This run uses the ASAP7 PDK with modified .lib files. The gates' delay, capacitance and power values were changed, so the results differ from those of the original ASAP7. The other PDK files (.lef, .gds, wire RC) are unchanged.

`src/rtl/local_flit_sink.sv`:
```
// Ejection-side network interface: accepts flits from a router LOCAL port,
// buffers them for the PE, checks packet framing/destination and keeps statistics.
module local_flit_sink #(
  parameter int FLIT_W = 32,
  parameter int DEPTH  = 4,
  parameter int XADDR  = 0,
  parameter int YADDR  = 0
) (
  input  logic              clk,
  input  logic              reset_n,
  input  logic [FLIT_W-1:0] i_flit,
  input  logic              i_rec_req,
  output logic              o_rec_ack,
  output logic [FLIT_W-1:0] o_pe_flit,
  output logic              o_pe_valid,
  input  logic              i_pe_ready,
  output logic              o_pkt_done,
  output logic [7:0]        o_pkt_len,
  output logic [7:0]        o_last_src,
  output logic [15:0]       o_pkt_count,
  output logic [15:0]       o_flit_count,
  output logic [7:0]        o_err_count,
  output logic [1:0]        o_err_code
);

  localparam int AW = $clog2(DEPTH);
  localparam logic [AW:0] FULL = (AW+1)'(DEPTH);
  localparam logic [3:0] MY_X = 4'(XADDR);
  localparam logic [3:0] MY_Y = 4'(YADDR);

  typedef enum logic { IDLE, IN_PKT } state_t;
  typedef enum logic [1:0] { T_BODY = 2'b00, T_HEAD = 2'b01, T_TAIL = 2'b10, T_SINGLE = 2'b11 } ftype_t;

  logic [FLIT_W-1:0] mem [DEPTH];
  logic [AW-1:0]     wr_ptr, rd_ptr;
  logic [AW:0]       count, count_next;
  logic              push, pop;

  state_t     state, next_state;
  ftype_t     ftype;
  logic [7:0] len, next_len, done_len;
  logic       complete, err_hit, dest_ok;
  logic [1:0] err_val;

  assign push       = i_rec_req && o_rec_ack;
  assign pop        = o_pe_valid && i_pe_ready;
  assign o_pe_valid = (count != '0);
  assign o_pe_flit  = o_pe_valid ? mem[rd_ptr] : '0;

  always_comb begin
    count_next = count;
    if (push && !pop)
      count_next = count + 1'b1;
    else if (!push && pop)
      count_next = count - 1'b1;
  end

  always_ff @(posedge clk) begin
    if (push)
      mem[wr_ptr] <= i_flit;
  end

  // The ack flop looks at next occupancy so it never admits a flit into a full FIFO.
  always_ff @(posedge clk) begin
    if (!reset_n) begin
      wr_ptr    <= '0;
      rd_ptr    <= '0;
      count     <= '0;
      o_rec_ack <= 1'b0;
    end else begin
      if (push) wr_ptr <= wr_ptr + 1'b1;
      if (pop)  rd_ptr <= rd_ptr + 1'b1;
      count     <= count_next;
      o_rec_ack <= (count_next < FULL);
    end
  end

  assign ftype   = ftype_t'(i_flit[FLIT_W-1 -: 2]);
  assign dest_ok = (i_flit[FLIT_W-3 -: 4] == MY_X) && (i_flit[FLIT_W-7 -: 4] == MY_Y);

  // An unexpected head outranks a wrong destination so each flit logs one error.
  always_comb begin
    next_state = state;
    next_len   = len;
    done_len   = len;
    complete   = 1'b0;
    err_hit    = 1'b0;
    err_val    = 2'b00;
    unique case (ftype)
      T_HEAD, T_SINGLE: begin
        next_len = 8'd1;
        if (ftype == T_HEAD) begin
          next_state = IN_PKT;
        end else begin
          next_state = IDLE;
          complete   = 1'b1;
          done_len   = 8'd1;
        end
        if (state == IN_PKT) begin
          err_hit = 1'b1;
          err_val = 2'b01;
        end else if (!dest_ok) begin
          err_hit = 1'b1;
          err_val = 2'b11;
        end
      end
      T_BODY, T_TAIL: begin
        if (state == IN_PKT) begin
          next_len = (len == 8'hFF) ? len : len + 8'd1;
          if (ftype == T_TAIL) begin
            next_state = IDLE;
            complete   = 1'b1;
            done_len   = next_len;
          end
        end else begin
          err_hit = 1'b1;
          err_val = 2'b10;
        end
      end
      default: ;
    endcase
  end

  always_ff @(posedge clk) begin
    if (!reset_n) begin
      state        <= IDLE;
      len          <= '0;
      o_pkt_done   <= 1'b0;
      o_pkt_len    <= '0;
      o_last_src   <= '0;
      o_pkt_count  <= '0;
      o_flit_count <= '0;
      o_err_count  <= '0;
      o_err_code   <= '0;
    end else begin
      o_pkt_done <= 1'b0;
      if (push) begin
        state <= next_state;
        len   <= next_len;
        if (!(&o_flit_count)) o_flit_count <= o_flit_count + 16'd1;
        if (ftype == T_HEAD || ftype == T_SINGLE)
          o_last_src <= {i_flit[FLIT_W-11 -: 4], i_flit[FLIT_W-15 -: 4]};
        if (complete) begin
          o_pkt_done <= 1'b1;
          o_pkt_len  <= done_len;
          if (!(&o_pkt_count)) o_pkt_count <= o_pkt_count + 16'd1;
        end
        if (err_hit) begin
          o_err_code <= err_val;
          if (!(&o_err_count)) o_err_count <= o_err_count + 8'd1;
        end
      end
    end
  end

endmodule
```
`config.mk`:
```
export PLATFORM = asap7
export DESIGN_NAME = local_flit_sink
export DESIGN_NICKNAME = d
export VERILOG_FILES = /design/src/rtl/local_flit_sink.sv
export SDC_FILE = /design/constraint.sdc
export NUM_CORES = 1
export LEC_CHECK = 0
export BC_NLDM_LIB_FILES = /design/modified/asap7sc7p5t_AO_RVT_FF_nldm_211120.lib /design/modified/asap7sc7p5t_INVBUF_RVT_FF_nldm_220122.lib /design/modified/asap7sc7p5t_OA_RVT_FF_nldm_211120.lib /design/modified/asap7sc7p5t_SIMPLE_RVT_FF_nldm_211120.lib /design/modified/asap7sc7p5t_SEQ_RVT_FF_nldm_220123.lib
export BUFFER_PORTS_ARGS = -buffer_cell BUFx2_ASAP7_75t_R
export CAP_MARGIN = 20
export CORE_MARGIN = 1
export CORE_UTILIZATION = 40
export CORNER = BC
export DETAILED_ROUTE_END_ITERATION = 7
export SLEW_MARGIN = 40
export SYNTH_ARGS = -nofsm -noshare
export SYNTH_HDL_FRONTEND = slang
export SYNTH_SLANG_ARGS = --single-unit
```
`constraint.sdc`:
```
# times in ps, capacitances in fF
create_clock -name clk -period 180 [get_ports clk]
set_input_delay 18 -clock clk [delete_from_list [all_inputs] [get_ports clk]]
set_output_delay 18 -clock clk [all_outputs]
set_load 1 [all_outputs]
```
`asap7_excerpts/config.mk`:
```
# From asap7/config.mk (excerpt)
# The design's config.mk overrides what is set with ?=.
export DONT_USE_CELLS          = *x1p*_ASAP7* *xp*_ASAP7*
export DONT_USE_CELLS          += SDF* ICG*
export MIN_ROUTING_LAYER       ?= M2
export MIN_CLK_ROUTING_LAYER   ?= M4
export MAX_ROUTING_LAYER       ?= M7
```
`asap7_excerpts/tech.lef`:
```
# From asap7/lef/asap7_tech_1x_201209.lef (excerpt)
LAYER M1
  TYPE ROUTING ;
  DIRECTION VERTICAL ;
  PITCH 0.036 ;
  WIDTH 0.018 ;
END M1
LAYER M2
  TYPE ROUTING ;
  DIRECTION HORIZONTAL ;
  WIDTH 0.018 ;
  PITCH 0.045 0.036 ;
END M2
LAYER M3
  TYPE ROUTING ;
  DIRECTION VERTICAL ;
  PITCH 0.036 ;
  WIDTH 0.018 ;
END M3
LAYER M4
  TYPE ROUTING ;
  DIRECTION HORIZONTAL ;
  PITCH 0.048 ;
  WIDTH 0.024 ;
END M4
LAYER M5
  TYPE ROUTING ;
  DIRECTION VERTICAL ;
  PITCH 0.048 ;
  WIDTH 0.024 ;
END M5
LAYER M6
  TYPE ROUTING ;
  DIRECTION HORIZONTAL ;
  PITCH 0.064 ;
  WIDTH 0.032 ;
END M6
LAYER M7
  TYPE ROUTING ;
  DIRECTION VERTICAL ;
  PITCH 0.064 ;
  WIDTH 0.032 ;
  TYPE ROUTING ;
  DIRECTION VERTICAL ;
END M7
# From asap7/lef/asap7sc7p5t_28_R_1x_220121a.lef (excerpt)
SITE asap7sc7p5t
  CLASS CORE ;
  SIZE 0.054 BY 0.270 ;
END asap7sc7p5t
```
`asap7_excerpts/setRC.tcl`:
```
# From asap7/setRC.tcl (excerpt)
# kohm/um and fF/um, for estimates until the routed wires are extracted.
set_layer_rc -layer M2 -resistance 4.62311E-02 -capacitance 1.84542E-01
set_layer_rc -layer M3 -resistance 3.63251E-02 -capacitance 1.53955E-01
set_layer_rc -layer M4 -resistance 2.03083E-02 -capacitance 1.89434E-01
set_layer_rc -layer M5 -resistance 1.93005E-02 -capacitance 1.71593E-01
set_layer_rc -layer M6 -resistance 1.18619E-02 -capacitance 1.76146E-01
set_layer_rc -layer M7 -resistance 1.25311E-02 -capacitance 1.47030E-01
set_wire_rc -signal -resistance 3.23151E-02 -capacitance 1.73323E-01
set_wire_rc -clock -resistance 5.13971E-02 -capacitance 1.44549E-01
```
`asap7_excerpts/modified/cells.lib`:
```
/* Modified .lib (not the original ASAP7 values) */
/* Excerpt of the modified library that the flow read. It holds, for a selection of cell families,
   the type with the most total area after synthesis (run 1). Some cells of the worst setup path
   after layout (run 1) are included. Some of that path's arcs have their delay table, with only the
   index points near the path's slews and loads. Further tables are examples, with their first few
   index points only. Units and nominal conditions, the same in each file, are given once. Other
   cells, attributes and tables are omitted. */
/* /design/modified/asap7sc7p5t_AO_RVT_FF_nldm_211120.lib (modified) */
library (asap7sc7p5t_AO_RVT_FF_nldm_211120) {
  delay_model : table_lookup;
  capacitive_load_unit (1,ff);
  leakage_power_unit : "1pW";
  time_unit : "1ps";
  voltage_unit : "1V";
  nom_voltage : 0.77;
  lu_table_template (delay_template_7x7_x1) {
    variable_1 : input_net_transition;
    variable_2 : total_output_net_capacitance;
  }
  power_lut_template (power_template_7x7_x1) {
    variable_1 : input_transition_time;
    variable_2 : total_output_net_capacitance;
  }
  cell (AO21x1_ASAP7_75t_R) {
    area : 0.08748;
    leakage_power () {
      value : 45.9285;
    }
    pin (Y) {
      direction : output;
      function : "(A1 * A2) + (B)";
      timing () {
        related_pin : "A1";
        timing_sense : positive_unate;
        timing_type : combinational;
        cell_rise (delay_template_7x7_x1) {
          index_1 ("5, 10, 20");
          index_2 ("0.72, 1.44, 2.88");
          values ( \
            "10.9519, 12.9723, 16.5911", \
            "11.7317, 13.7554, 17.3694", \
            "13.0228, 15.0835, 18.736" \
          );
        }
      }
      internal_power () {
        related_pin : "B";
        when : "(!A1 * !A2)";
        rise_power (power_template_7x7_x1) {
          index_1 ("5, 10");
          index_2 ("0.72, 1.44");
          values ( \
            "0.146984, 0.153899", \
            "0.139927, 0.145617" \
          );
        }
      }
    }
    pin (A1) {
      direction : input;
      capacitance : 0.713009;
      rise_capacitance : 0.713009;
      fall_capacitance : 0.703337;
    }
    pin (A2) {
      direction : input;
      capacitance : 0.729299;
      rise_capacitance : 0.729299;
      fall_capacitance : 0.729101;
    }
    pin (B) {
      direction : input;
      capacitance : 0.729632;
      rise_capacitance : 0.720841;
      fall_capacitance : 0.729632;
    }
  }
}
/* /design/modified/asap7sc7p5t_INVBUF_RVT_FF_nldm_220122.lib (modified) */
library (asap7sc7p5t_INVBUF_RVT_FF_nldm_211120) {
  lu_table_template (delay_template_7x7_x1) {
    variable_1 : input_net_transition;
    variable_2 : total_output_net_capacitance;
  }
  cell (BUFx10_ASAP7_75t_R) {
    area : 0.20412;
    pin (Y) {
      direction : output;
      function : "A";
      timing () {
        related_pin : "A";
        timing_sense : positive_unate;
        timing_type : combinational;
        cell_fall (delay_template_7x7_x1) {
          index_1 ("20, 40, 80");
          index_2 ("11.52, 23.04, 46.08, 92.16");
          values ( \
            "23.9501, 27.6427, 34.1149, 46.1623", \
            "29.9322, 33.723, 40.2638, 52.3112", \
            "38.2865, 42.2977, 49.0074, 61.176" \
          );
        }
      }
    }
    pin (A) {
      direction : input;
      capacitance : 1.61583;
      rise_capacitance : 1.61391;
      fall_capacitance : 1.61583;
    }
  }
  cell (BUFx2_ASAP7_75t_R) {
    area : 0.0729;
    leakage_power () {
      value : 55.6663;
    }
    pin (Y) {
      direction : output;
      function : "A";
      timing () {
        related_pin : "A";
        timing_sense : positive_unate;
        timing_type : combinational;
        cell_fall (delay_template_7x7_x1) {
          index_1 ("5, 10, 20");
          index_2 ("1.44, 2.88, 5.76");
          values ( \
            "13.9309, 16.2297, 20.1978", \
            "15.6343, 17.9349, 21.8726", \
            "18.8849, 21.1946, 25.135" \
          );
        }
      }
    }
    pin (A) {
      direction : input;
      capacitance : 0.698221;
      rise_capacitance : 0.698221;
      fall_capacitance : 0.697814;
    }
  }
  cell (INVx1_ASAP7_75t_R) {
    area : 0.04374;
    leakage_power () {
      value : 24.4622;
    }
    pin (Y) {
      direction : output;
      function : "!A";
      timing () {
        related_pin : "A";
        timing_sense : negative_unate;
        timing_type : combinational;
        cell_rise (delay_template_7x7_x1) {
          index_1 ("5, 10, 20");
          index_2 ("0.72, 1.44, 2.88");
          values ( \
            "5.45694, 7.53187, 11.5949", \
            "7.00985, 9.29875, 13.3435", \
            "9.20752, 12.2479, 17.0388" \
          );
        }
      }
    }
    pin (A) {
      direction : input;
      capacitance : 0.642693;
      rise_capacitance : 0.642657;
      fall_capacitance : 0.642693;
    }
  }
}
/* /design/modified/asap7sc7p5t_OA_RVT_FF_nldm_211120.lib (modified) */
library (asap7sc7p5t_OA_RVT_FF_nldm_211120) {
  lu_table_template (delay_template_7x7_x1) {
    variable_1 : input_net_transition;
    variable_2 : total_output_net_capacitance;
  }
  power_lut_template (power_template_7x7_x1) {
    variable_1 : input_transition_time;
    variable_2 : total_output_net_capacitance;
  }
  cell (OA211x2_ASAP7_75t_R) {
    area : 0.11664;
    leakage_power () {
      value : 93.3895;
    }
    pin (Y) {
      direction : output;
      function : "(A1 * B * C) + (A2 * B * C)";
      timing () {
        related_pin : "A2";
        timing_sense : positive_unate;
        timing_type : combinational;
        cell_fall (delay_template_7x7_x1) {
          index_1 ("40, 80");
          index_2 ("1.44, 2.88");
          values ( \
            "21.6107, 23.4623", \
            "27.25, 29.2151" \
          );
        }
      }
      internal_power () {
        related_pin : "C";
        when : "(!A1 * A2 * B)";
        rise_power (power_template_7x7_x1) {
          index_1 ("5, 10");
          index_2 ("1.44, 2.88, 5.76");
          values ( \
            "0.20559, 0.210965, 0.219237", \
            "0.203684, 0.208876, 0.21722" \
          );
        }
      }
    }
    pin (A1) {
      direction : input;
      capacitance : 0.627753;
      rise_capacitance : 0.622501;
      fall_capacitance : 0.627753;
    }
    pin (A2) {
      direction : input;
      capacitance : 0.661686;
      rise_capacitance : 0.661278;
      fall_capacitance : 0.661686;
    }
    pin (B) {
      direction : input;
      capacitance : 0.50694;
      rise_capacitance : 0.50694;
      fall_capacitance : 0.499138;
    }
    pin (C) {
      direction : input;
      capacitance : 0.518823;
      rise_capacitance : 0.518823;
      fall_capacitance : 0.509405;
    }
  }
  cell (OA21x2_ASAP7_75t_R) {
    area : 0.10206;
    pin (Y) {
      direction : output;
      function : "(A1 * B) + (A2 * B)";
      timing () {
        related_pin : "A2";
        timing_sense : positive_unate;
        timing_type : combinational;
        cell_fall (delay_template_7x7_x1) {
          index_1 ("5, 10");
          index_2 ("1.44, 2.88");
          values ( \
            "11.3168, 12.9818", \
            "12.2529, 13.8837" \
          );
        }
      }
    }
    pin (A1) {
      direction : input;
      capacitance : 0.717294;
      rise_capacitance : 0.707739;
      fall_capacitance : 0.717294;
    }
    pin (A2) {
      direction : input;
      capacitance : 0.752248;
      rise_capacitance : 0.752248;
      fall_capacitance : 0.752168;
    }
    pin (B) {
      direction : input;
      capacitance : 0.738132;
      rise_capacitance : 0.738132;
      fall_capacitance : 0.729932;
    }
  }
}
/* /design/modified/asap7sc7p5t_SIMPLE_RVT_FF_nldm_211120.lib (modified) */
library (asap7sc7p5t_SIMPLE_RVT_FF_nldm_250407) {
  lu_table_template (delay_template_7x7) {
    variable_1 : input_net_transition;
    variable_2 : total_output_net_capacitance;
  }
  cell (AND2x2_ASAP7_75t_R) {
    area : 0.08748;
    cell_leakage_power : 98.7007;
    leakage_power () {
      value : 98.7007;
    }
    pin (Y) {
      direction : output;
      function : "(A * B)";
      timing () {
        related_pin : "A";
        timing_sense : positive_unate;
        timing_type : combinational;
        cell_rise (delay_template_7x7) {
          index_1 ("5, 10, 20");
          index_2 ("1.44, 2.88, 5.76");
          values ( \
            "16.7122, 19.5738, 24.5101", \
            "17.8277, 20.6866, 25.6164", \
            "19.8184, 22.6925, 27.6369" \
          );
        }
      }
    }
    pin (A) {
      direction : input;
      capacitance : 0.644701;
      rise_capacitance : 0.644701;
      fall_capacitance : 0.631829;
    }
    pin (B) {
      direction : input;
      capacitance : 0.657793;
      rise_capacitance : 0.656798;
      fall_capacitance : 0.657793;
    }
  }
  cell (NAND2x1_ASAP7_75t_R) {
    area : 0.08748;
    cell_leakage_power : 83.246;
    leakage_power () {
      value : 83.246;
    }
    pin (Y) {
      direction : output;
      function : "(!A) + (!B)";
      timing () {
        related_pin : "A";
        timing_sense : negative_unate;
        timing_type : combinational;
        cell_rise (delay_template_7x7) {
          index_1 ("5, 10");
          index_2 ("0.72, 1.44, 2.88");
          values ( \
            "5.19581, 6.53732, 9.14503", \
            "6.29397, 7.64349, 10.269" \
          );
        }
      }
    }
    pin (A) {
      direction : input;
      capacitance : 1.03582;
      rise_capacitance : 1.03582;
      fall_capacitance : 1.0035;
    }
    pin (B) {
      direction : input;
      capacitance : 1.03733;
      rise_capacitance : 1.03578;
      fall_capacitance : 1.03733;
    }
  }
  cell (NOR2x1_ASAP7_75t_R) {
    area : 0.08748;
    cell_leakage_power : 51.8364;
    leakage_power () {
      value : 51.8364;
    }
    pin (Y) {
      direction : output;
      function : "(!A * !B)";
      timing () {
        related_pin : "A";
        timing_sense : negative_unate;
        timing_type : combinational;
        cell_rise (delay_template_7x7) {
          index_1 ("5, 10");
          index_2 ("0.72, 1.44");
          values ( \
            "6.24663, 7.9858", \
            "7.36866, 9.16334" \
          );
        }
      }
    }
    pin (A) {
      direction : input;
      capacitance : 1.07855;
      rise_capacitance : 1.04222;
      fall_capacitance : 1.07855;
    }
    pin (B) {
      direction : input;
      capacitance : 1.09315;
      rise_capacitance : 1.09315;
      fall_capacitance : 1.09121;
    }
  }
  cell (OR4x1_ASAP7_75t_R) {
    area : 0.10206;
    cell_leakage_power : 40.9741;
    leakage_power () {
      value : 40.9741;
    }
    pin (Y) {
      direction : output;
      function : "(A) + (B) + (C) + (D)";
      timing () {
        related_pin : "A";
        timing_sense : positive_unate;
        timing_type : combinational;
        cell_rise (delay_template_7x7) {
          index_1 ("5, 10");
          index_2 ("0.72, 1.44, 2.88");
          values ( \
            "8.15597, 9.83996, 12.9982", \
            "9.32132, 11.0073, 14.1748" \
          );
        }
      }
    }
    pin (A) {
      direction : input;
      capacitance : 0.722623;
      rise_capacitance : 0.722623;
      fall_capacitance : 0.720918;
    }
    pin (B) {
      direction : input;
      capacitance : 0.67501;
      rise_capacitance : 0.662358;
      fall_capacitance : 0.67501;
    }
    pin (C) {
      direction : input;
      capacitance : 0.673567;
      rise_capacitance : 0.659633;
      fall_capacitance : 0.673567;
    }
    pin (D) {
      direction : input;
      capacitance : 0.693487;
      rise_capacitance : 0.678337;
      fall_capacitance : 0.693487;
    }
  }
  cell (XNOR2x2_ASAP7_75t_R) {
    area : 0.16038;
    cell_leakage_power : 177.52;
    leakage_power () {
      value : 177.52;
    }
    pin (Y) {
      direction : output;
      function : "(A * B) + (!A * !B)";
      timing () {
        related_pin : "A";
        timing_sense : non_unate;
        timing_type : combinational;
        cell_rise (delay_template_7x7) {
          index_1 ("5, 10, 20");
          index_2 ("1.44, 2.88");
          values ( \
            "19.0765, 21.1625", \
            "20.1394, 22.2304", \
            "21.9999, 24.0882" \
          );
        }
      }
    }
    pin (A) {
      direction : input;
      capacitance : 1.2554;
      rise_capacitance : 1.24796;
      fall_capacitance : 1.2554;
    }
    pin (B) {
      direction : input;
      capacitance : 1.17663;
      rise_capacitance : 1.17663;
      fall_capacitance : 1.06513;
    }
  }
}
/* /design/modified/asap7sc7p5t_SEQ_RVT_FF_nldm_220123.lib (modified) */
library (asap7sc7p5t_SEQ_RVT_FF_nldm_220123) {
  lu_table_template (delay_template_7x7) {
    variable_1 : input_net_transition;
    variable_2 : total_output_net_capacitance;
  }
  power_lut_template (passive_power_template_7x1) {
    variable_1 : input_transition_time;
  }
  cell (DFFHQNx1_ASAP7_75t_R) {
    area : 0.2916;
    leakage_power () {
      value : 129.6;
    }
    pin (QN) {
      direction : output;
      function : "IQN";
    }
    pin (CLK) {
      direction : input;
      capacitance : 0.490689;
      rise_capacitance : 0.486402;
      fall_capacitance : 0.490689;
      internal_power () {
        when : "(!D * !QN)";
        fall_power (passive_power_template_7x1) {
          index_1 ("5, 10, 20");
          values ( \
            "0.569352, 0.564756, 0.560666" \
          );
        }
      }
    }
    pin (D) {
      direction : input;
      capacitance : 0.584069;
      rise_capacitance : 0.584069;
      fall_capacitance : 0.582101;
    }
    ff (IQN,IQNN) {
      clocked_on : "CLK";
      next_state : "!D";
    }
  }
  cell (DFFHQNx2_ASAP7_75t_R) {
    area : 0.30618;
    pin (QN) {
      direction : output;
      function : "IQN";
      timing () {
        related_pin : "CLK";
        timing_sense : non_unate;
        timing_type : rising_edge;
        cell_fall (delay_template_7x7) {
          index_1 ("10, 20, 40");
          index_2 ("5.76, 11.52, 23.04");
          values ( \
            "34.3604, 40.8221, 51.2615", \
            "36.164, 42.6262, 53.066", \
            "38.7697, 45.2307, 55.673" \
          );
        }
      }
    }
    pin (CLK) {
      direction : input;
      capacitance : 0.490641;
      rise_capacitance : 0.48637;
      fall_capacitance : 0.490641;
    }
    pin (D) {
      direction : input;
      capacitance : 0.58426;
      rise_capacitance : 0.58426;
      fall_capacitance : 0.582266;
    }
    ff (IQN,IQNN) {
      clocked_on : "CLK";
      next_state : "!D";
    }
  }
}
```
Results with the modified .lib:
* Use of the excerpt's cells after synthesis (run 1) *
instances and area
  cell              number  area (um2)
  DFFHQNx1          206     60.070
  AO21x1            125     10.935
  OA211x2           82      9.564
  NAND2x1           101     8.835
  OA21x2            68      6.940
  NOR2x1            75      6.561
  INVx1             144     6.299
  AND2x2            68      5.949
  BUFx2             52      3.791
  OR4x1             24      2.449
  XNOR2x2           11      1.764
  other types (25)  147     15.571
  total             1103    138.729

* Worst setup path after layout (run 1), arc by arc *
With extracted wires. A load is pins plus wire; the timer also models wire resistance, so a delay can differ from the table's value at that load.

start of the path
  kind = register to output
  clock arrival at the launching flip-flop = 76.4 ps

arcs
  cell      pins       edge in and out  input wire delay (ps)  input slew (ps)  load capacitance (fF)  cell delay (ps)  output arrival (ps)
  DFFHQNx2  CLK to QN  rise to fall     0.0                    15.0             8.29                   37.9             114.3
  BUFx10    A to Y     fall to fall     0.3                    24.1             31.62                  26.0             140.6
  OA211x2   A2 to Y    fall to fall     15.4                   53.3             0.93                   22.8             178.8
  OA21x2    A2 to Y    fall to fall     0.1                    6.7              0.75                   10.8             189.7
  BUFx2     A to Y     fall to fall     0.0                    4.2              1.52                   13.7             203.5

end of the path
  arrival time = 203.7 ps
  data required time = 162.0 ps
  setup slack = -41.7 ps

Results with the modified .lib:
==> results of run 1 <==
-- Yosys cell counts, drive strengths merged (4+ instances only) --
library cell / count / area, um^2
AND4: 4 / 0.408
OR2: 16 / 1.40
AO21: 125 / 10.9
OR3: 25 / 2.19
OA211: 82 / 9.56
AOI21: 9 / 1.05
INV: 146 / 6.43
AND3: 30 / 2.62
AO32: 10 / 1.17
XNOR2: 13 / 2.11
OR4: 25 / 2.57
OA21: 68 / 6.94
NAND2: 101 / 8.84
DFFHQN: 206 / 60.1
AND2: 70 / 6.24
NOR2: 75 / 6.56
BUF: 66 / 5.19
OAI21: 8 / 0.933
OR5: 9 / 1.06
-- metrics by stage --
stage | worst slack, ps | std cells | hold WS (ps) | total power [mW] | utilization (%)
finish | -41.7 | 1531 | 3.12 | 4.34 | 49.5
floorplan | 9.23 | 1103 | 21.7 | 2.87 | -
global route | -46.3 | 1531 | 0.170 | 4.50 | 49.5
global placement | 10.4 | 1344 | 27.0 | 3.12 | 44.4
CTS | -36.0 | 1526 | 0.131 | 4.36 | 49.3
detailed placement | 10.0 | 1344 | 27.0 | 3.12 | 44.4
-- state kept, by name, summed over array words and instances, names as in the netlist, named ones only --
signal        flops
count             3
o_pkt_len         8
o_err_code        2
o_err_count       8
rd_ptr            2
o_last_src        8
state             1
mem             128
o_flit_count     16
wr_ptr            2
o_pkt_done        1
o_rec_ack         1
o_pkt_count      16
len               8
-- where the power goes --
part | switching (mW) | leakage (nW) | internal [mW]
sequential | 0.157 | 28.4 | 1.66
combinational | 0.639 | 58.6 | 0.777
clock | 0.604 | 2.70 | 0.503
-- final cells by class --
class	instances	area, um^2
inverter	146	6.43
clock buffer	31	4.71
sequential	206	60.1
fill	1850	172
multi-input combinational	685	67.3
tap	136	3.97
clock inverter	6	0.306
timing repair buffer	321	26.0
-- worst paths after layout --
check	depth (start not counted)	end	from	slack [ps]
hold reg to reg	1	o_pkt_count[15]$_SDFFE_PN0P_	o_pkt_count[15]$_SDFFE_PN0P_	27
setup / recovery	4	o_pe_flit[16]	register	-42
setup reg to reg	7	mem[1][14]$_DFFE_PP_	o_rec_ack$_SDFF_PN0_	6
hold / removal	5	mem[0][11]$_DFFE_PP_	i_flit[11]	3
-- worst reg2reg max path, stage by stage, from the launching register on --
cell and delay [ps]:
DFFHQNx1 31, BUFx6f 20, OR3x2 28, BUFx3 25
OR2x4 30, NAND2x1 12, OA21x2 11, BUFx2 12
-- timing repair --
action | CTS | global route
hold endpoints to repair | 179 | 3
hold buffers | 142 | 2
pin swaps | 0 | 15
endpoints found under the setup margin | 33 | 47
gates resized for setup | 40 | 11
setup buffers | 2 | 3
cloned | 1 | 0
-- logic make-up after synthesis --
kind of cell / count (synthesis) / share of synthesized area, %
buf+inv: 212 / 8.38
flops: 206 / 43.3
compound gates: 310 / 23.0
simple gates: 361 / 23.6
xor+xnor: 14 / 1.64
-- routing by layer --
layer | GRT usage [%] | share of wire [%] | up-vias
M7 | 0 | 0 | -
M6 | 0 | 0 | 0
M5 | 1.82 | 2.8 | 0
M4 | 2.09 | 8.3 | 94
M3 | 15.7 | 45 | 499
M2 | 20.4 | 44 | 5597
M1 | - | - | 4235
==> flow_metrics.env, run 1 <==
export IMPL_violations="setup timing"
export IMPL_syn_avg_cell_area_um2=0.126
export IMPL_die_area_um2=425
export IMPL_finClkSkew_ps=5.41
export IMPL_die_y_um=20.6
export IMPL_hold_viol=0
export IMPL_wl_m3_mm=1.35
export IMPL_fin_area_um2=169
export IMPL_ant_nets=0
export IMPL_period_share_pct=123
export IMPL_final_common_cell="BUFx2"
export IMPL_ios=129
export IMPL_grt_ovfl_total=0
export IMPL_status="finished with violations"
export IMPL_htreeDepth=1
export IMPL_grt_pass1_vias=9525
export IMPL_ir_drop_uv=8270
export IMPL_synth_async_reset_ratio_pct=0
export IMPL_min_period_ps=222
export IMPL_max_clock_freq_mhz=4510
export IMPL_leakagePower_nw=89.6
export IMPL_ys_seq_elements=206
export IMPL_fin_ws_ps=-41.7
export IMPL_critical_path_top_delay_family="buffers and inverters"
export IMPL_via_per_inst=6.81
export IMPL_cap_violations=0
export IMPL_via_count=10400
export IMPL_clkSinkCount=206
export IMPL_start_kind="register"
export IMPL_synth_cell_types=36
export IMPL_area_growth_pct=21.8
export IMPL_p_per_area_nw_per_um2=25700
export IMPL_dr_pass1_iters=3
export IMPL_worstPathBufferInverterCount=2
export IMPL_syn_inst=1103
export IMPL_slew_headroom_pct=76.4
export IMPL_core_um2=341
export IMPL_wirelength_m2_mm=1.29
export IMPL_clk_pin_slew_ps=15
export IMPL_drt_wl_total_mm=2.97
export IMPL_hpwl_mm=1.91
export IMPL_start_util_pct=40.7
export IMPL_ys_flop_type="DFFHQNx1"
export IMPL_place_congestion=0.538
export IMPL_grt_pass1_wl_mm=4.68
export IMPL_fp_row_count=68
export IMPL_path_class="register to output port"
export IMPL_synth_area_um2=139
export IMPL_crit_slowest_cell="DFFHQNx2"
export IMPL_cts_tree="done"
export IMPL_clockBufferDepth=3
export IMPL_routedWlPerCell_um=1.94
export IMPL_fin_tns_setup_ps=-1086
export IMPL_grt_max_degree=57
export IMPL_rsz0062_at_grt="yes"
export IMPL_cts_made_buffers=21
export IMPL_wl_m4_um=246
export IMPL_slew_viol_final=0
export IMPL_mostFrequentLayoutCells="254 x BUFx2, 202 x DFFHQNx1, 149 x INVx1"
export IMPL_route_detailed_drc=0
export IMPL_slowest_delay_ps=38
export IMPL_drt_iter0_drc=235
export IMPL_synth_warnings=1
export IMPL_synth_fp_nets=1139
export IMPL_grt_usage_pct=8.21
export IMPL_clk_latency_ps=76
export IMPL_hold_class="input port to register"
export IMPL_crit_required_ps=162
export IMPL_arrival_ps=204
export IMPL_finalSetupViolCount=33
export IMPL_tightest_slew_ps=75.5
export IMPL_port_buffers=128
export IMPL_die_w_um=20.6
export IMPL_crit_path_end_kind="output port"
export IMPL_seq_area_frac_synth_pct=43.3
export IMPL_worstPathMaxFanout=32
export IMPL_postPlaceCellArea_um2=151
export IMPL_drive_gt1_share_pct=44.1
export IMPL_cts_root_buffer="BUFx4"
export IMPL_path_cells="BUFx10 -> OA211x2 -> OA21x2 -> BUFx2"
export IMPL_final_nets=1417
export IMPL_diodes=0
(Power assumes the default switching activity.)
==> run 2: changes to the inputs <==
Settings changed: RECOVER_POWER set to 100.
Results with the modified .lib:
==> flow_metrics.env, run 2 (synthesis results as in run 1) <==
export IMPL_status="finished with violations"
export IMPL_violations="setup timing"
export IMPL_fin_tns_setup_ps=-1201
export IMPL_cts_root_buffer="BUFx4"
export IMPL_via_count=10400
export IMPL_grt_pass1_wl_mm=4.68
export IMPL_fill_cells=1860
export IMPL_htreeDepth=1
export IMPL_dr_pass1_iters=3
export IMPL_start_util_pct=40.7
export IMPL_path_cells="BUFx10 -> OA211x2 -> OA21x2 -> BUFx2"
export IMPL_hold_depth=5
export IMPL_clockBufferDepth=3
export IMPL_fin_cells=1531
export IMPL_hpwl_mm=1.91
export IMPL_rsz0062_at_grt="yes"
export IMPL_grt_max_degree=57
export IMPL_cts_tree="done"
export IMPL_finClkSkew_ps=5.22
export IMPL_fin_area_um2=168
export IMPL_pwr_share_seq_pct=42.0
export IMPL_slowest_delay_ps=38
export IMPL_wl_m3_mm=1.35
export IMPL_final_nets=1417
export IMPL_min_period_ps=221
export IMPL_fin_ws_ps=-41.0
export IMPL_power_mw=4.34
export IMPL_reg2regPathDepth=7
export IMPL_routedWlPerCell_um=1.94
export IMPL_fp_row_count=68
export IMPL_min_from="i_flit[11]"
export IMPL_die_y_um=20.6
export IMPL_grt_pass1_vias=9525
export IMPL_clk_latency_ps=76
export IMPL_hold_viol=0
export IMPL_grt_usage_pct=8.21
export IMPL_start_kind="register"
export IMPL_dp_slack_ps=10.0
export IMPL_path_class="register to output port"
export IMPL_crit_slowest_cell="DFFHQNx2"
export IMPL_worstPathMaxFanout=32
export IMPL_port_buffers=128
export IMPL_grt_ovfl_total=0
export IMPL_postPlaceCellArea_um2=151
export IMPL_reg2reg_slack_ps=-11
export IMPL_cts_made_buffers=21
export IMPL_arrival_ps=203
export IMPL_clkSinkCount=206
export IMPL_tightest_slew_ps=77.9
export IMPL_cap_violations=0
export IMPL_intPower_mw=2.94
export IMPL_comb_power_share_pct=32.5
export IMPL_r2r_end="mem[0][8]$_DFFE_PP_"
export IMPL_hold_class="input port to register"
export IMPL_drt_wl_total_mm=2.97
export IMPL_slew_headroom_pct=75.6
export IMPL_via_per_inst=6.78
export IMPL_final_common_cell="BUFx2"
export IMPL_crit_required_ps=162
export IMPL_diodes=0
export IMPL_crit_path_end_kind="output port"
export IMPL_p_switching_mw=1.40
export IMPL_clkPwrFrac_pct=25.5
export IMPL_mostFrequentLayoutCells="269 x BUFx2, 203 x DFFHQNx1, 150 x INVx1"
export IMPL_ant_nets=0
export IMPL_netSwitchingFraction_pct=32.2
export IMPL_drt_iter0_drc=221
export IMPL_ios=129
export IMPL_p_per_area_nw_per_um2=25800
export IMPL_top_register="mem"
export IMPL_largest_register_ffs=128
export IMPL_die_w_um=20.6
export IMPL_reg2reg_from="o_rec_ack$_SDFF_PN0_"
export IMPL_wl_m4_um=236
export IMPL_hold_end="mem[0][11]$_DFFE_PP_"
export IMPL_drive_gt1_share_pct=43.7
export IMPL_route_detailed_drc=0
export IMPL_place_congestion=0.538
export IMPL_finalSetupViolCount=60
export IMPL_max_clock_freq_mhz=4520
export IMPL_place_inst=1344
export IMPL_top_regs="mem (128), o_flit_count (16), o_pkt_count (16)"
export IMPL_area_growth_pct=21.3
export IMPL_wirelength_m2_mm=1.30
export IMPL_period_share_pct=123
export IMPL_slew_viol_final=0
export IMPL_clk_pin_slew_ps=15
export IMPL_leakagePower_nw=88.7
export IMPL_ir_drop_uv=8450
export IMPL_die_area_um2=425
export IMPL_core_um2=341
run 2: power groups by stage:
stage / registers (mW) / logic, mW / clock network [mW]
6_report: 1.82 / 1.41 / 1.11
3_5_place_dp: 1.86 / 1.26 / 0
2_1_floorplan: 1.85 / 1.02 / 0
5_1_grt: 1.83 / 1.48 / 1.18
3_3_place_gp: 1.86 / 1.25 / 0
4_1_cts: 1.82 / 1.41 / 1.12
run 2: worst max-delay path: cells and delay by family, from the launching register on:
family                 cells  cell delay (ps)
buffers and inverters      2               40
AOI/OAI and AO/OA          2               34
DFF                        1               38
run 2: worst max-delay path by stage:
| stage | endpoint | start | slack, ps | cells after the start |
|---|---|---|---|---|
| floorplan | o_pkt_count[13]$_SDFFE_PN0P_ | o_pkt_count[3]$_SDFFE_PN0P_ | 9 | 5 |
| CTS | o_pe_flit[25] | register | -36 | 5 |
| finish | o_pe_flit[16] | register | -41 | 4 |
| detailed placement | o_pkt_count[13]$_SDFFE_PN0P_ | o_pkt_count[2]$_SDFFE_PN0P_ | 10 | 5 |
| global placement | o_pkt_count[13]$_SDFFE_PN0P_ | o_pkt_count[2]$_SDFFE_PN0P_ | 10 | 5 |
| global route | o_pe_flit[9] | register | -46 | 5 |
run 2: per-stage QoR:
| stage | hold slack, ps | utilization, % |
|---|---|---|
| floorplan | 21.7 | - |
| global placement | 27.0 | 44.4 |
| detailed placement | 27.0 | 44.4 |
| CTS | 0.131 | 49.3 |
| global route | 0.170 | 49.3 |
| finish | 3.29 | 49.3 |
run 2: area by class of cell:
class | instances | area, um^2 | share of cell area, %
Clock buffer | 31 | 4.71 | 2.80
Clock inverter | 6 | 0.306 | 0.182
Inverter | 146 | 6.40 | 3.80
Multi-Input combinational cell | 685 | 67.2 | 40.0
Sequential cell | 206 | 60.1 | 35.7
Tap cell | 136 | 3.97 | 2.36
Timing Repair Buffer | 321 | 25.5 | 15.2
run 2: routing by layer:
layer / GRT usage (%) / share of wire (%)
M2: 20.4 / 44
M3: 15.7 / 45
M4: 2.09 / 8.0
M5: 1.82 / 2.9
M6: 0 / 0
M7: 0 / 0
run 2: repair_timing:
item,in CTS,in global routing
endpoints found under the setup margin,33,47
hold buffers,142,2
pin swaps,0,15
setup buffers,2,3
hold endpoints to repair,179,3
gates cloned,1,0
gates resized for setup,40,11
==> run 3: changes to the inputs <==
Settings changed: CORE_MARGIN 1 to not set, PLACE_DENSITY set to 0.69.
Results with the modified .lib:
==> flow_metrics.env, run 3 (synthesis results as in run 1) <==
export IMPL_dr_pass1_iters=4
export IMPL_arrival_ps=200
export IMPL_route_detailed_drc=0
export IMPL_clk_pin_slew_ps=15
export IMPL_start_util_pct=40.7
export IMPL_final_common_cell="BUFx2"
export IMPL_fin_area_um2=170
export IMPL_cap_violations=0
export IMPL_core_um2=341
export IMPL_top_usage_layer="M2"
export IMPL_via_count=10600
export IMPL_min_period_ps=218
export IMPL_start_kind="register"
export IMPL_grtUsagem3_pct=15.9
export IMPL_crit_path_end_kind="output port"
export IMPL_grt_pass1_vias=9535
export IMPL_wirelength_m2_mm=1.24
export IMPL_grt_usage_pct=8.14
export IMPL_hold_viol=0
export IMPL_htreeDepth=1
export IMPL_hold_class="input port to register"
export IMPL_place_congestion=0.538
export IMPL_area_growth_pct=22.4
export IMPL_violations="setup timing"
export IMPL_drive_gt1_share_pct=43.7
export IMPL_p_per_area_nw_per_um2=25800
export IMPL_wl_m3_mm=1.44
export IMPL_grt_max_degree=45
export IMPL_top_register="mem"
export IMPL_mostFrequentLayoutCells="240 x BUFx2, 202 x DFFHQNx1, 148 x INVx1"
export IMPL_fin_cells=1528
export IMPL_die_w_um=20.6
export IMPL_path_class="register to output port"
export IMPL_ir_drop_uv=6880
export IMPL_cts_root_buffer="BUFx4"
export IMPL_gr_usage_m4_pct=2.07
export IMPL_via_per_inst=6.91
export IMPL_largest_register_ffs=128
export IMPL_ios=129
export IMPL_status="finished with violations"
export IMPL_routedWlPerCell_um=2.01
export IMPL_top_regs="mem (128), o_flit_count (16), o_pkt_count (16)"
export IMPL_period_share_pct=121
export IMPL_finalSetupViolCount=104
export IMPL_leakagePower_nw=91.9
export IMPL_grt_pass1_wl_mm=4.66
export IMPL_postPlaceCellArea_um2=151
export IMPL_drt_wl_total_mm=3.07
export IMPL_die_area_um2=425
export IMPL_grt_ovfl_total=0
export IMPL_hpwl_mm=1.90
export IMPL_cts_tree="done"
export IMPL_finClkSkew_ps=5.31
export IMPL_wl_m4_um=291
export IMPL_cts_made_buffers=21
export IMPL_drt_iter0_drc=256
export IMPL_slew_headroom_pct=64.5
export IMPL_clockBufferDepth=3
export IMPL_m2_usage_pct=20.0
export IMPL_rsz0062_at_grt="yes"
export IMPL_die_y_um=20.6
export IMPL_tightest_slew_ps=114
export IMPL_reg2regPathDepth=6
export IMPL_final_nets=1413
export IMPL_fp_row_count=68
export IMPL_clk_latency_ps=76
export IMPL_worstPathMaxFanout=11
export IMPL_diodes=0
export IMPL_place_inst=1338
export IMPL_fin_ws_ps=-38.1
export IMPL_clkSinkCount=206
export IMPL_slew_viol_final=0
export IMPL_port_buffers=128
export IMPL_ant_nets=0
export IMPL_hold_depth=5
export IMPL_crit_required_ps=162
export IMPL_max_clock_freq_mhz=4590
run 3: cell count changes in the layout (fill, tap and decap cells not counted), moves of 2 or more:
cell	before	now
BUFx12f	2	9
INVx1	150	148
BUFx2	269	240
INVx3	0	2
BUFx6f	14	21
BUFx3	36	47
BUFx4f	0	2
run 3: worst max-delay path, cell delays in order (launching register included):
cell and delay, ps:
DFFHQNx2 33, BUFx6f 20, BUFx12f 17, NAND2x1 5
OA211x2 17, OA21x2 12, BUFx3 13
run 3: per-layer routing:
metal / part of all wire, % / vias up
M1: - / 4228
M2: 40 / 5675
M3: 47 / 559
M4: 9.5 / 99
M5: 3.1 / 0
M6: 0 / 0
M7: 0 / -
run 3: report_power, final:
group / switching (mW) / leakage (nW) / total, mW / internal [mW]
clock: 0.614 / 2.83 / 1.13 / 0.521
sequential: 0.155 / 28.4 / 1.82 / 1.66
combinational: 0.648 / 60.7 / 1.43 / 0.783
run 3: cell type report:
cell class,instances,area (um^2)
Timing Repair Buffer,317,27.0
Clock buffer,32,4.86
Clock inverter,6,0.365
Sequential cell,206,60.1
Fill cell,1769,171
Inverter,146,6.40
Tap cell,136,3.97
Multi-Input combinational cell,685,67.0
run 3: final timing paths:
| path | slack (ps) | start | to |
|---|---|---|---|
| worst max-delay path | -38 | register | o_pe_flit[6] |
| worst min-delay path | 2 | i_flit[5] | mem[0][5]$_DFFE_PP_ |
| worst max register to register | -16 | o_rec_ack$_SDFF_PN0_ | mem[2][27]$_DFFE_PP_ |
| worst min register to register | 28 | o_pkt_count[15]$_SDFFE_PN0P_ | o_pkt_count[15]$_SDFFE_PN0P_ |
run 3: repair_timing:
action,in CTS,in global routing
hold buffers,131,3
pin swaps,4,2
endpoints found under the setup margin,33,69
endpoints found under the hold margin,193,5
setup buffers,4,3
resized for setup,41,43
gates cloned,1,10
run 3: per-stage QoR:
stage	setup TNS (ps)	total power, mW	hold WS, ps	util [%]	setup slack (ps)
after global placement	0	3.10	26.6	44.2	9.47
after detailed placement	0	3.11	27.1	44.2	7.05
after floorplan	0	2.87	21.7	-	9.23
after global routing	-2735	4.53	0.591	49.8	-47.5
after CTS	-1119	4.37	0.0555	49.0	-37.0
final	-1712	4.38	2.10	49.8	-38.1
